==> src/rtl/video_pkg.sv <==
// Shared types for the text-mode video path.
// Glyph row width default, attribute decode and the ROM pattern source.
package video_pkg;

  localparam int GLYPH_W_DEF = 7;

  typedef enum logic [1:0] {
    ATTR_INVERSE,
    ATTR_FLASH,
    ATTR_NORMAL
  } attr_t;

  typedef struct packed {
    logic [7:0] chr;
    logic [2:0] row;
  } chr_entry_t;

  function automatic attr_t to_attr(
    input logic [1:0] hi
  );
    attr_t a;
    unique case (1'b1)
      (hi == 2'b00): a = ATTR_INVERSE;
      (hi == 2'b01): a = ATTR_FLASH;
      default:       a = ATTR_NORMAL;
    endcase
    return a;
  endfunction

  // Character ROM pattern for address {code, row}.
  function automatic logic [31:0] glyph_bits(
    input logic [8:0] addr
  );
    logic [31:0] t;
    t = {23'd0, addr};
    t = (t * 32'd53) ^ 32'h15A;
    return t;
  endfunction

endpackage

==> src/rtl/char_rom.sv <==
// 512-entry glyph ROM, one registered read per cycle.
// addr = {code[5:0], row[2:0]}; contents come from video_pkg::glyph_bits.
module char_rom
  import video_pkg::*;
#(
  parameter int W = GLYPH_W_DEF
) (
  input  logic         clk,
  input  logic [8:0]   addr,
  output logic [W-1:0] data
);

  logic [31:0] bits;

  assign bits = glyph_bits(addr);

  // Synchronous read: data follows addr by one cycle.
  always_ff @(posedge clk) begin
    data <= bits[W-1:0];
  end

endmodule

==> src/rtl/text_dot_gen.sv <==
// Text-mode dot generator: FIFO, glyph fetch, attribute apply, dot shifter.
// Optional TEXT_FLASH_EN adds the frame-counted flash phase.
module text_dot_gen
  import video_pkg::*;
#(
  parameter int GLYPH_W      = GLYPH_W_DEF,
  parameter int FIFO_DEPTH   = 2,
  parameter int FLASH_PERIOD = 16
) (
  input  logic       phi,
  input  logic       rst_n,
  input  logic [7:0] chr,
  input  logic [2:0] chr_row,
  input  logic       chr_valid,
  output logic       chr_ready,
  input  logic       frame,
  output logic       dot,
  output logic       dot_valid
);

  localparam int AW = $clog2(FIFO_DEPTH);
  localparam int CW = $clog2(GLYPH_W);

  typedef enum logic {S_IDLE, S_SHIFT} state_t;

  chr_entry_t         mem [FIFO_DEPTH];
  logic [AW:0]        wp, rp;
  logic               full, empty, push, pop;
  chr_entry_t         head;
  logic [8:0]         rom_addr;
  logic [GLYPH_W-1:0] rom_data;

  logic               rd_busy;
  attr_t              rd_attr;
  logic               nxt_v;
  logic [GLYPH_W-1:0] nxt_glyph;
  attr_t              nxt_attr;

  state_t             state, state_n;
  logic               load, last, inv;
  logic [GLYPH_W-1:0] shreg;
  logic [CW-1:0]      dot_cnt;
  logic               flash_phase;

  assign empty = (wp == rp);
  assign full  = (wp[AW] != rp[AW]) &&
                 (wp[AW-1:0] == rp[AW-1:0]);
  assign chr_ready = !full;
  assign push = chr_valid && !full;
  assign head = mem[rp[AW-1:0]];
  assign pop  = !empty && !nxt_v && !rd_busy;
  assign rom_addr = {head.chr[5:0], head.row};

  char_rom #(.W(GLYPH_W)) u_rom (
    .clk  (phi),
    .addr (rom_addr),
    .data (rom_data)
  );

  // FIFO storage, written on accepted pushes.
  always_ff @(posedge phi) begin
    if (push) mem[wp[AW-1:0]] <= '{chr: chr, row: chr_row};
  end

  // FIFO pointers.
  always_ff @(posedge phi or negedge rst_n) begin
    if (!rst_n) begin
      wp <= '0;
      rp <= '0;
    end else begin
      if (push) wp <= wp + 1'b1;
      if (pop)  rp <= rp + 1'b1;
    end
  end

  // ROM read tracking and the one-deep next-glyph holding register.
  always_ff @(posedge phi or negedge rst_n) begin
    if (!rst_n) begin
      rd_busy   <= 1'b0;
      rd_attr   <= ATTR_NORMAL;
      nxt_v     <= 1'b0;
      nxt_glyph <= '0;
      nxt_attr  <= ATTR_NORMAL;
    end else begin
      rd_busy <= pop;
      if (pop) rd_attr <= to_attr(head.chr[7:6]);
      if (rd_busy) begin
        nxt_v     <= 1'b1;
        nxt_glyph <= rom_data;
        nxt_attr  <= rd_attr;
      end else if (load) begin
        nxt_v <= 1'b0;
      end
    end
  end

`ifdef TEXT_FLASH_EN
  localparam int FW = (FLASH_PERIOD > 1) ?
                      $clog2(FLASH_PERIOD) : 1;

  logic [FW-1:0] flash_cnt;

  // Frame counter; phase flips each time it wraps.
  always_ff @(posedge phi or negedge rst_n) begin
    if (!rst_n) begin
      flash_cnt   <= '0;
      flash_phase <= 1'b0;
    end else if (frame) begin
      if (flash_cnt == FW'(FLASH_PERIOD - 1)) begin
        flash_cnt   <= '0;
        flash_phase <= ~flash_phase;
      end else begin
        flash_cnt <= flash_cnt + 1'b1;
      end
    end
  end
`else
  localparam int unused_period = FLASH_PERIOD;
  logic unused_frame;

  assign unused_frame = frame;
  assign flash_phase  = 1'b0;
`endif

  // Inversion decision for the glyph being loaded.
  always_comb begin
    inv = 1'b0;
    unique case (1'b1)
      (nxt_attr == ATTR_INVERSE): inv = 1'b1;
      (nxt_attr == ATTR_FLASH):   inv = flash_phase;
      default:                    inv = 1'b0;
    endcase
  end

  assign last = (dot_cnt == CW'(GLYPH_W - 1));

  // Shifter state register.
  always_ff @(posedge phi or negedge rst_n) begin
    if (!rst_n) state <= S_IDLE;
    else        state <= state_n;
  end

  // Shifter next state and glyph load strobe.
  always_comb begin
    state_n = state;
    load    = 1'b0;
    unique case (state)
      S_IDLE: begin
        if (nxt_v) begin
          load    = 1'b1;
          state_n = S_SHIFT;
        end
      end
      S_SHIFT: begin
        if (last) begin
          if (nxt_v) load = 1'b1;
          else       state_n = S_IDLE;
        end
      end
      default: state_n = S_IDLE;
    endcase
  end

  // Dot shift register, LSB out first.
  always_ff @(posedge phi or negedge rst_n) begin
    if (!rst_n) begin
      shreg   <= '0;
      dot_cnt <= '0;
    end else if (load) begin
      shreg   <= nxt_glyph ^ {GLYPH_W{inv}};
      dot_cnt <= '0;
    end else if (state == S_SHIFT) begin
      shreg   <= shreg >> 1;
      dot_cnt <= dot_cnt + 1'b1;
    end
  end

  assign dot_valid = (state == S_SHIFT);
  assign dot       = dot_valid & shreg[0];

endmodule
==> config.mk <==
export PLATFORM = ihp-sg13g2
export DESIGN_NAME = text_dot_gen
export DESIGN_NICKNAME = d
export VERILOG_FILES = /design/src/rtl/video_pkg.sv /design/src/rtl/char_rom.sv /design/src/rtl/text_dot_gen.sv
export SDC_FILE = /design/constraint.sdc
export NUM_CORES = 1
export LEC_CHECK = 0
export ABC_AREA = 1
export BUFFER_PORTS_ARGS = -buffer_cell sg13g2_buf_1
export CORE_MARGIN = 30
export CORE_UTILIZATION = 54
export CTS_CLUSTER_SIZE = 5
export DETAILED_ROUTE_END_ITERATION = 6
export HOLD_SLACK_MARGIN = 0.08
export PLACE_DENSITY = 0.83
export RECOVER_POWER = 100
export SYNTH_ARGS = -nofsm -noshare
export SYNTH_HDL_FRONTEND = slang
export SYNTH_SLANG_ARGS = --single-unit
export TNS_END_PERCENT = 30
==> constraint.sdc <==
create_clock -name phi -period 1.2 [get_ports phi]
set_clock_uncertainty 0.1 [all_clocks]
set_input_delay 0.12 -clock phi [delete_from_list [all_inputs] [get_ports phi]]
set_output_delay 0.12 -clock phi [all_outputs]
set_load 0.005 [all_outputs]
Yosys cells after proc, flatten, opt, wreduce, memory -nomap -nowiden

Memories as Yosys holds them, arrays and structs flattened.
Index checks and enable logic that the tools add are counted.

Reductions and logical operators: 12
Equal/unequal tests: 5
Bitwise logic cells: 4
Mux-type cells: 15
Multipliers: 1
Add/sub/neg operators: 3

Operators with widths:

| operator            | number |
|---|---|
| $mux 7              | 2 |
| $mul 9x6->7 const B | 1 |
| $mux 1              | 8 |
| $xor 7x7->7         | 1 |
| $mux 3              | 2 |
| $add 2x1->2 const B | 2 |
| $logic_and 1x1->1   | 4 |
| $logic_not 1->1     | 4 |
| $logic_not 2->1     | 2 |
| $not 4->4           | 1 |
| $pmux 1 s2          | 2 |
| $pmux 2 s2          | 1 |
| $reduce_bool 2->1   | 2 |
| $add 3x1->3 const B | 1 |
| $eq 3x3->1 const B  | 1 |
| $eq 2x1->1 const B  | 1 |
| $eq 2x2->1          | 1 |
| $and 1x1->1         | 1 |
| $eq 1x1->1          | 1 |
| $ne 1x1->1          | 1 |
| $not 1->1           | 1 |

Logic and storage cells: 52
RAM bits: 22
Bits of input ports: 15
Bits in registers: 35
Memories: 1

Memories:

| memory | depth | bits a word | rd ports | clocked after memory_dff | wr ports | line               | RTL |
|---|---|---|---|---|---|---|---|
| mem    | 2     | 11          | 1        | 0                        | 1        | text_dot_gen.sv:26 | `chr_entry_t mem [FIFO_DEPTH];` |

Depth between registers and ports, before layout

Gate-level depths: netlist (run 1).

Depth after elaboration: 6
Depth in mapped cells: 15
Gate-level depth less buffers: 14

Cells and area by module

Synthesis (run 1) repeated with hierarchy kept, for this count alone.

Cells, all modules: 317
Area, all modules: 5,265.4 µm²

By module, submodules not included:

| module       | seq. area each (µm²) | cells an instance | area each (µm²) | times used |
|---|---|---|---|---|
| text_dot_gen | 2,449.4              | 259               | 4,412.6         | 1 |
| char_rom     | 342.9                | 58                | 852.8           | 1 |

Worst setup path after synthesis (run 1)

Ideal clock, no wire load.

Path type: reg-to-reg
From: register rp[0]
To: register u_rom.data[6]
Period minus slack after synthesis: 1.261 ns
Arrival time: 1.042 ns
Buffers on the path: 2
Cell stages (with the launch flop): 14
Setup time: 0.119 ns
Path slack: -0.061 ns
Data required time: 0.981 ns
Path through: dfrbpq_1 -> buf_16 -> inv_8 -> buf_16 -> nand2_2 -> nand2_2 -> xnor2_1 -> nand2_1 -> nand2_1 -> xor2_1 -> inv_1 -> xnor2_1 -> nand2_1 -> nand2_1

Cells in the longest elaborated chain, start to end: 3

Ends and longest elaborated chain:

| item                     | line               | RTL |
|---|---|---|
| start: declaration       | text_dot_gen.sv:27 | `logic [AW:0] wp, rp;` |
| start signal: assignment | text_dot_gen.sv:72 | `if (pop) rp <= rp + 1'b1;` |
| $mem_v2 2x11             | -                  |  |
| $mul 9x6->7              | video_pkg.sv:36    | `t = (t * 32'd53) ^ 32'h15A;` |
| $not 4->4 (no line)      | -                  |  |
| named net u_rom.bits[6]  | char_rom.sv:13     | `logic [31:0] bits;` |
| end signal: assignment   | char_rom.sv:19     | `data <= bits[W-1:0];` |
| end: declaration         | char_rom.sv:10     | `output logic [W-1:0] data` |

The timed path passes the listed nets, and every way through them passes these cells.
A chain may end at the register's enable or synchronous reset.

Worst setup path in the final report (run 1)

From: register rp[0]
To: register u_rom.data[5]

Cells in the longest elaborated chain, start to end: 2

Ends and longest elaborated chain:

| item                    | line |
|---|---|
| $mem_v2 2x11            | - |
| $mul 9x6->7             | video_pkg.sv:36 |
| named net u_rom.bits[5] | char_rom.sv:13 |

The timed path passes the listed nets, and every way through them passes these cells.

==> flow_summary.ini, run 1 <==
[global_routing]
antenna_found_initial = 0
grt_pass1_vias = 1951
grt_overflow = 0
track_usage_pct = 4.26
grt_pass1_wl_um = 11700
grt_start_max_net_pins = 9

[floorplan]
rows = 24
io_pins = 18
die_x_um = 154
start_util_pct = 56.4
nWellTaps = 0
fp.dieH_um = 154
fp.dieArea_mm2 = 0.0238
fp.coreArea_mm2 = 0.00853

[detailed_routing]
dr_total_vias = 2004
postRouteAntennaNets = 0
drc = 0
wire_per_inst_um = 17.9
drt-total-wl_um = 7070
firstDrtPassIters = 4
drt-initial-drc-count = 115
routed_via_density = 5.07

[placed_design]
port_buffers = 14
post-place-ws_ns = -0.143
post-dp-hpwl_um = 5360
gp_congestion = 0.481

[clocking]
clk_latency_ns = 0.24
cts_made_buffers = 9
cts.htree.levels = 3
clock_path_buffers = 2
root_buffer = buf_4
cts_num_sinks = 53
cts_tree = built
clk_pin_slew_ns = 0.05

[timing]
rsz0062_at_grt = true
finalCritPeriodShare_pct = 115
hold_viol_final = 0
hold_slack_ns = 0.110
max_freq_mhz = 727
tightest_slew_ns = 0.252
period_minus_slack_ns = 1.38
finalWorstSetupSlack_ns = -0.176
max-slew-margin-rel_pct = 89.9
slew_violations = 0
drv_fanout = 0
setup_violations = 24

[yosys]
synth_seq_cells = 53
yosysWarnings = 1
synth_area_per_cell_um2 = 16.5
yosysSeqAreaShare_pct = 54.0
netlist_area_mm2 = 0.00481
syn_inst = 291
ys_types = 25

[min_path]
hold_class = in2async

[job]
maxCapViolations = 0

[final_layout]
fin_nets = 405
area_delta_synth_final_pct = 20.2
n_antenna_cell = 0
fin_util_pct = 67.8
layout-drive-gt1-share_pct = 14.9

[worst_setup_path]
worstRegToRegCells = 9
crit_type = reg2reg
crit_path_end_kind = flop
worst_setup_path_start_kind = flop
critPathMaxFanout = 8
cp_data_required_time_ns = 1.22
cp.arrival_ns = 1.39

[status]
failed_checks = setup timing
status = finished, violations left
## sequential cells by signal, indices dropped and copies added (netlist names), 2 cells and up
register / flops
shreg: 7
wp: 2
nxt_glyph: 7
rp: 2
u_rom.data: 7
mem: 18
dot_cnt: 3
nxt_attr: 2
rd_attr: 2
## path summary, 6_finish.rpt
path	start	to	slack, ns
setup / recovery	rp[0]	u_rom.data[5]	-0.18
hold / removal	rst_n	dot_cnt[1]	0.11
setup reg to reg	rp[0]	u_rom.data[5]	-0.18
hold reg to reg	rp[1]	rp[1]	0.19
max in group asynchronous	rst_n	nxt_attr[1]	0.59
min in group phi	rp[1]	rp[1]	0.19
## routing by layer
layer | GRT usage (%) | wire [um] | part of all wire, % | vias to the layer above
Metal4 | 0 | 145 | 2.1 | 0
Metal2 | 12.3 | 4370 | 62 | 833
Metal3 | 5.52 | 2560 | 36 | 36
Metal1 | - | - | - | 1135
Metal5 | 0 | 0 | 0 | -
## through the flow
step,setup TNS (ns),std cells,instance area (um^2)
after floorplan,-0.0291,315,4990
after global placement,-0.819,362,5270
after detailed placement,-1.28,362,5270
after CTS,-2.04,394,5720
after global routing,-4.52,395,5780
final,-2.22,395,5780
## cells in the mapped netlist (all sizes together)
master | number | area, um^2
a21o | 1 | 12.7
a21oi | 7 | 63.5
a22oi | 6 | 65.1
and3 | 1 | 12.7
buf | 7 | 169
dfrbpq | 53 | 2600
inv | 41 | 236
mux2 | 7 | 127
nand2 | 80 | 621
nand2b | 5 | 45.4
nand3 | 4 | 36.3
nor2 | 16 | 120
nor2b | 3 | 27.2
nor3 | 2 | 18.1
o21ai | 32 | 290
tiehi | 1 | 7.26
xnor2 | 20 | 290
xor2 | 5 | 72.6
## layout make-up
cell class | count | area [um^2]
multi-input cells | 189 | 1890
repair buffers | 71 | 697
fillers | 413 | 2750
clock buffers | 13 | 160
clock inverters | 3 | 16.3
tie cells | 25 | 181
inverters | 41 | 238
flip-flops and latches | 53 | 2600
## cell families after synthesis
group / after synthesis / synth area share, %
multiplexers: 7 / 2.64
XOR/XNOR: 25 / 7.54
other: 1 / 0.151
AO/OA/AOI/OAI: 46 / 8.97
AND/OR/NAND/NOR: 111 / 18.3
buffers and inverters: 48 / 8.41
flip-flops: 53 / 54.0
## repair_timing
| action | CTS | global route |
|---|---|---|
| hold buffers | 10 | 0 |
| hold endpoints to repair | 19 | 0 |
| pin swaps | 7 | 7 |
| endpoints found under the setup margin | 23 | 37 |
| setup buffers | 6 | 3 |
| resized for setup | 14 | 14 |
## layout by cell type, fill, tap and decap left out
| cell | Yosys | final |
|---|---|---|
| a21o_1 | 1 | 1 |
| a21oi_1 | 7 | 3 |
| a21oi_2 | 0 | 4 |
| a22oi_1 | 6 | 6 |
| and3_1 | 1 | 1 |
| buf_1 | 1 | 53 |
| buf_2 | 1 | 6 |
| buf_4 | 1 | 11 |
| buf_8 | 2 | 4 |
| dfrbpq_1 | 53 | 52 |
| dfrbpq_2 | 0 | 1 |
| dlygate4sd3_1 | 0 | 10 |
| inv_1 | 40 | 42 |
| inv_2 | 0 | 1 |
| inv_8 | 1 | 1 |
| mux2_1 | 7 | 7 |
| nand2_1 | 69 | 52 |
| nand2_2 | 11 | 28 |
| nand2b_1 | 5 | 5 |
| nand3_1 | 4 | 4 |
| nor2_1 | 15 | 14 |
| nor2_2 | 1 | 2 |
| nor2b_1 | 3 | 2 |
| nor2b_2 | 0 | 1 |
| nor3_1 | 2 | 2 |
| o21ai_1 | 32 | 32 |
| tiehi | 1 | 25 |
| xnor2_1 | 20 | 20 |
| xor2_1 | 5 | 5 |
## critical path, stage by stage, from the launching register on
cell and delay (ns):
dfrbpq_2 0.29, buf_8 0.12, nand2_1 0.07, nand2_2 0.05, nand2_2 0.07, a21oi_2 0.08, nand3_1 0.15, nand3_1 0.11
nor2b_2 0.13, xor2_1 0.09
Power of run 1 is not shown: default switching activity piles up to over one toggle a cycle in this logic, so the estimate is an artifact.
==> run 2: changes to the inputs <==
- CORE_ASPECT_RATIO: default -> 0.8
- SKIP_CTS_REPAIR_TIMING: default -> 1
==> run 2 against run 1 <==
Effect of this change:
- global-route usage shrank 0.50 points
- core utilization shrank 1.6 points
- via count shrank 0.80%
- largest cell class unchanged
- die area grew 0.30%
- non-clock buffer count is the same
- maximum frequency grew 0.20%
- worst hold slack gained 0.0021 ns
- sequential cell count is the same
- highest routed layer unchanged
- the flow still finishes with violations (setup timing)
- cell count is the same
- clock-buffer cell count is the same
- setup slack gained 0.0027 ns
- critical path depth grew 2
==> flow_summary.ini, run 2 (synthesis results as in run 1) <==
[clocking]
root_buffer = buf_4
cts_made_buffers = 9
clk_latency_ns = 0.23
clock_path_buffers = 2
clk_pin_slew_ns = 0.05
cts.htree.levels = 3
cts_num_sinks = 53
cts_tree = built

[worst_setup_path]
critPathMaxStageDelay_ns = 0.26
worst-r2r-setup-slack_ns = -0.17
worstRegToRegCells = 11
critPathMaxFanout = 6
cp_top_family = simple AND/OR/NAND/NOR gates
cp.arrival_ns = 1.38
cp_data_required_time_ns = 1.21
crit_buf_inv = 3
worstPathCellList = buf_2 > nand2_1 > nand2_2 > nand2_2 > inv_1 > a21oi_2 > inv_1 > nand3_1 > nand3_1 > nor2b_2 > xor2_1
worst_setup_path_start_kind = flop
r2r_start = rp[0]
reg2reg_to = u_rom.data[5]
startpoint = rp[0]
crit_type = reg2reg
cpMaxStageDelayCell = dfrbpq_2
crit_path_end_kind = flop

[floorplan]
fp.dieH_um = 144
die_x_um = 166
nWellTaps = 0
start_util_pct = 55.0
rows = 22
io_pins = 18
fp.coreArea_mm2 = 0.00874
fp.dieArea_mm2 = 0.0239

[status]
status = finished, violations left
failed_checks = setup timing

[final_layout]
final_cells = 395
largest_reg_flops = 18
n_antenna_cell = 0
final_common_cell = nand2_1
layout-drive-gt1-share_pct = 13.2
area_delta_synth_final_pct = 20.2
final_cell_area_mm2 = 0.00578
layout_common_cells = 61 x nand2_1, 54 x buf_1, 52 x dfrbpq_1
fillers = 421
fin_nets = 405

[timing]
finalWorstSetupSlack_ns = -0.173
tightest_slew_ns = 0.250
slew_violations = 0
rsz0062_at_grt = true
hold_viol_final = 0
max_freq_mhz = 728
drv_fanout = 0
max-slew-margin-rel_pct = 90.0
period_minus_slack_ns = 1.37
setup_violations = 22
finalCritPeriodShare_pct = 114
hold_slack_ns = 0.112

[global_routing]
grt_pass1_wl_um = 10500
grt_pass1_vias = 1870
track_usage_pct = 3.76
grt_start_max_net_pins = 9
grt_overflow = 0
antenna_found_initial = 0

[placed_design]
place_area_mm2 = 0.00529
post-dp-hpwl_um = 5120
port_buffers = 14
post-place-ws_ns = -0.129
placed_cells = 363
gp_congestion = 0.481

[detailed_routing]
dr_total_vias = 1988
drt-total-wl_um = 6890
drc = 0
wire_per_inst_um = 17.4
routed_via_density = 5.03
firstDrtPassIters = 4
postRouteAntennaNets = 0
drt-initial-drc-count = 64

[min_path]
hold_class = in2async

[job]
maxCapViolations = 0
==> run 2: final cells by class <==
cell class	instances	area (um^2)	area share, %
inverters	41	240	4.14
clock inverters	3	16.3	0.282
multi-input cells	189	1870	32.3
repair buffers	71	719	12.4
clock buffers	13	160	2.76
tie cells	25	181	3.14
flip-flops and latches	53	2600	44.9
==> run 2: worst register-to-register path, delay by kind of cell, from the launching register on <==
kind,cells,stage delay (ns)
compound gates,1,0.04
flops,1,0.26
xor+xnor,1,0.10
simple gates,6,0.52
buf+inv,3,0.23
==> run 2: worst max path at each step <==
stage | to | slack [ns] | cells past startpoint
CTS | u_rom.data[6] | -0.14 | 11
detailed placement | u_rom.data[6] | -0.13 | 12
global route | u_rom.data[5] | -0.27 | 11
finish | u_rom.data[5] | -0.17 | 11
floorplan | u_rom.data[6] | -0.02 | 15
global placement | u_rom.data[6] | -0.1 | 12
==> run 2: stage by stage <==
step / setup TNS, ns / utilization [%]
CTS: -2.02 / 62.5
detailed placement: -1.57 / 60.5
finish: -1.06 / 66.1
floorplan: -0.0291 / -
global route: -3.13 / 66.1
global placement: -0.920 / 60.5
==> run 2: layer usage <==
metal	global-route usage, %	wire length (um)	share of wire (%)	vias up
Metal4	0.110	152	2.2	0
Metal1	-	-	-	1128
Metal5	0	0	0	-
Metal2	9.69	4060	59	835
Metal3	5.63	2680	39	25
Power of run 2 is left out for the same reason.
==> run 3: changes to the inputs <==
- CORE_UTILIZATION: 54 -> 25
- PLACE_DENSITY: 0.83 -> 0.46
==> run 3 against run 2 <==
Effect of this change:
- the flow still finishes with violations (setup timing)
- sequential share of layout area down 0.22 points
- sequential cell count unchanged
- setup slack better by 0.032 ns
- final area up 0.50%
- die area up 66%
- critical path depth up 2
- global-route usage down 1.3 points
- critical endpoint is now u_rom.data[6]
==> flow_summary.ini, run 3 (synthesis results as in run 1) <==
[final_layout]
fin_nets = 406
area_delta_synth_final_pct = 20.8
final_common_cell = nand2_1
final_cells = 396
fillers = 1267
layout-drive-gt1-share_pct = 12.4
largest_reg_flops = 18
final_cell_area_mm2 = 0.00581
n_antenna_cell = 0
multi_input_area_mm2 = 0.00186
regArea_mm2 = 0.00260
layout_common_cells = 60 x nand2_1, 56 x buf_1, 52 x dfrbpq_1

[timing]
fin_setup_tns_ns = -0.978
drv_fanout = 0
tightest_slew_ns = 0.261
period_minus_slack_ns = 1.34
slew_violations = 0
rsz0062_at_grt = true
setup_violations = 21
hold_viol_final = 0
max-slew-margin-rel_pct = 89.6
finalWorstSetupSlack_ns = -0.142
max_freq_mhz = 745
finalCritPeriodShare_pct = 112

[worst_setup_path]
worst_setup_path_start_kind = flop
cp_top_family = simple AND/OR/NAND/NOR gates
cpMaxStageDelayCell = dfrbpq_2
crit_path_end_kind = flop
critPathMaxStageDelay_ns = 0.25
worstPathCellList = nand2_1 > nand2_2 > buf_4 > inv_1 > buf_1 > nor2_1 > nand3_1 > buf_1 > a21oi_2 > a21oi_2 > inv_1 > nand2_1 > nand2_1
path_common_cell = nand2_1
cp_data_required_time_ns = 1.16
cp.arrival_ns = 1.30
critPathMaxFanout = 7
crit_type = reg2reg
crit_buf_inv = 5

[detailed_routing]
drt-total-wl_um = 6730
wl_metal3_um = 3320
firstDrtPassIters = 4
wire_per_inst_um = 17.0
routed_via_density = 4.91
postRouteAntennaNets = 0
dr_wl_metal4_um = 18
drt-initial-drc-count = 91
dr_total_vias = 1946
wirelength_metal2_um = 3390
drc = 0

[placed_design]
place_area_mm2 = 0.00530
gp_congestion = 0.473
placed_cells = 365
port_buffers = 14
post-dp-hpwl_um = 5160

[floorplan]
die_x_um = 215
fp.dieH_um = 184
rows = 32
nWellTaps = 0
start_util_pct = 25.7
fp.dieArea_mm2 = 0.0396
io_pins = 18
fp.coreArea_mm2 = 0.0187

[global_routing]
grt_overflow = 0
grt_pass1_wl_um = 11200
grt_pass1_vias = 2053
antenna_found_initial = 0
track_usage_pct = 2.46
grt_start_max_net_pins = 9

[clocking]
clock_path_buffers = 2
clk_pin_slew_ns = 0.03
cts_tree = built
cts_made_buffers = 9
root_buffer = buf_8
cts.htree.levels = 3
cts_num_sinks = 53
clk_latency_ns = 0.18

[status]
status = finished, violations left
failed_checks = setup timing

[min_path]
hold_class = in2reg

[job]
maxCapViolations = 0
## run 3: cell count changes in the layout (fill, tap and decap cells not counted), sizes merged
cell / before / now
buf: 74 / 76
dlygate4sd3: 10 / 9
## run 3: worst paths after layout
check                           startpoint             to  slack, ns  depth (start not counted)
worst max-delay path                 rp[0]  u_rom.data[6]      -0.14                         13
worst min-delay path             chr_valid          wp[0]       0.10                          4
worst max register to register       rp[0]  u_rom.data[6]      -0.14                         13
worst min register to register       rp[1]          rp[1]       0.18                          1
max in group asynchronous            rst_n    nxt_attr[1]       0.56                          2
min in group asynchronous            rst_n     dot_cnt[2]       0.14                          1
## run 3: worst reg2reg max path, stage by stage, from the launching register on
cell	delay, ns
dfrbpq_2	0.25
nand2_1	0.08
nand2_2	0.06
buf_4	0.09
inv_1	0.04
buf_1	0.07
nor2_1	0.08
nand3_1	0.11
buf_1	0.10
a21oi_2	0.08
a21oi_2	0.05
inv_1	0.04
nand2_1	0.05
nand2_1	0.03
## run 3: area by class of cell
cell class                      count  area share [%]
Sequential cell                    53            44.7
Multi-Input combinational cell    189            32.1
Timing Repair Buffer               72            11.6
Clock buffer                       13            4.15
Inverter                           41            4.06
Tie cell                           25            3.12
Clock inverter                      3           0.281
## run 3: per-stage QoR
step	utilization, %	setup WS (ns)	hold WS [ns]
finish	31.1	-0.142	0.103
global route	31.1	-0.250	0.118
CTS	29.7	-0.146	0.0119
detailed placement	28.3	-0.136	0.182
global placement	28.3	-0.120	0.177
floorplan	-	-0.0174	0.117
## run 3: per-layer routing
metal,up-vias,share of wire [%],GRT usage [%]
Metal4,0,0.27,0
Metal3,4,49,4.69
Metal2,810,50,5.18
Metal1,1132,-,-
Metal5,-,0,0
Power of run 3 is left out for the same reason.
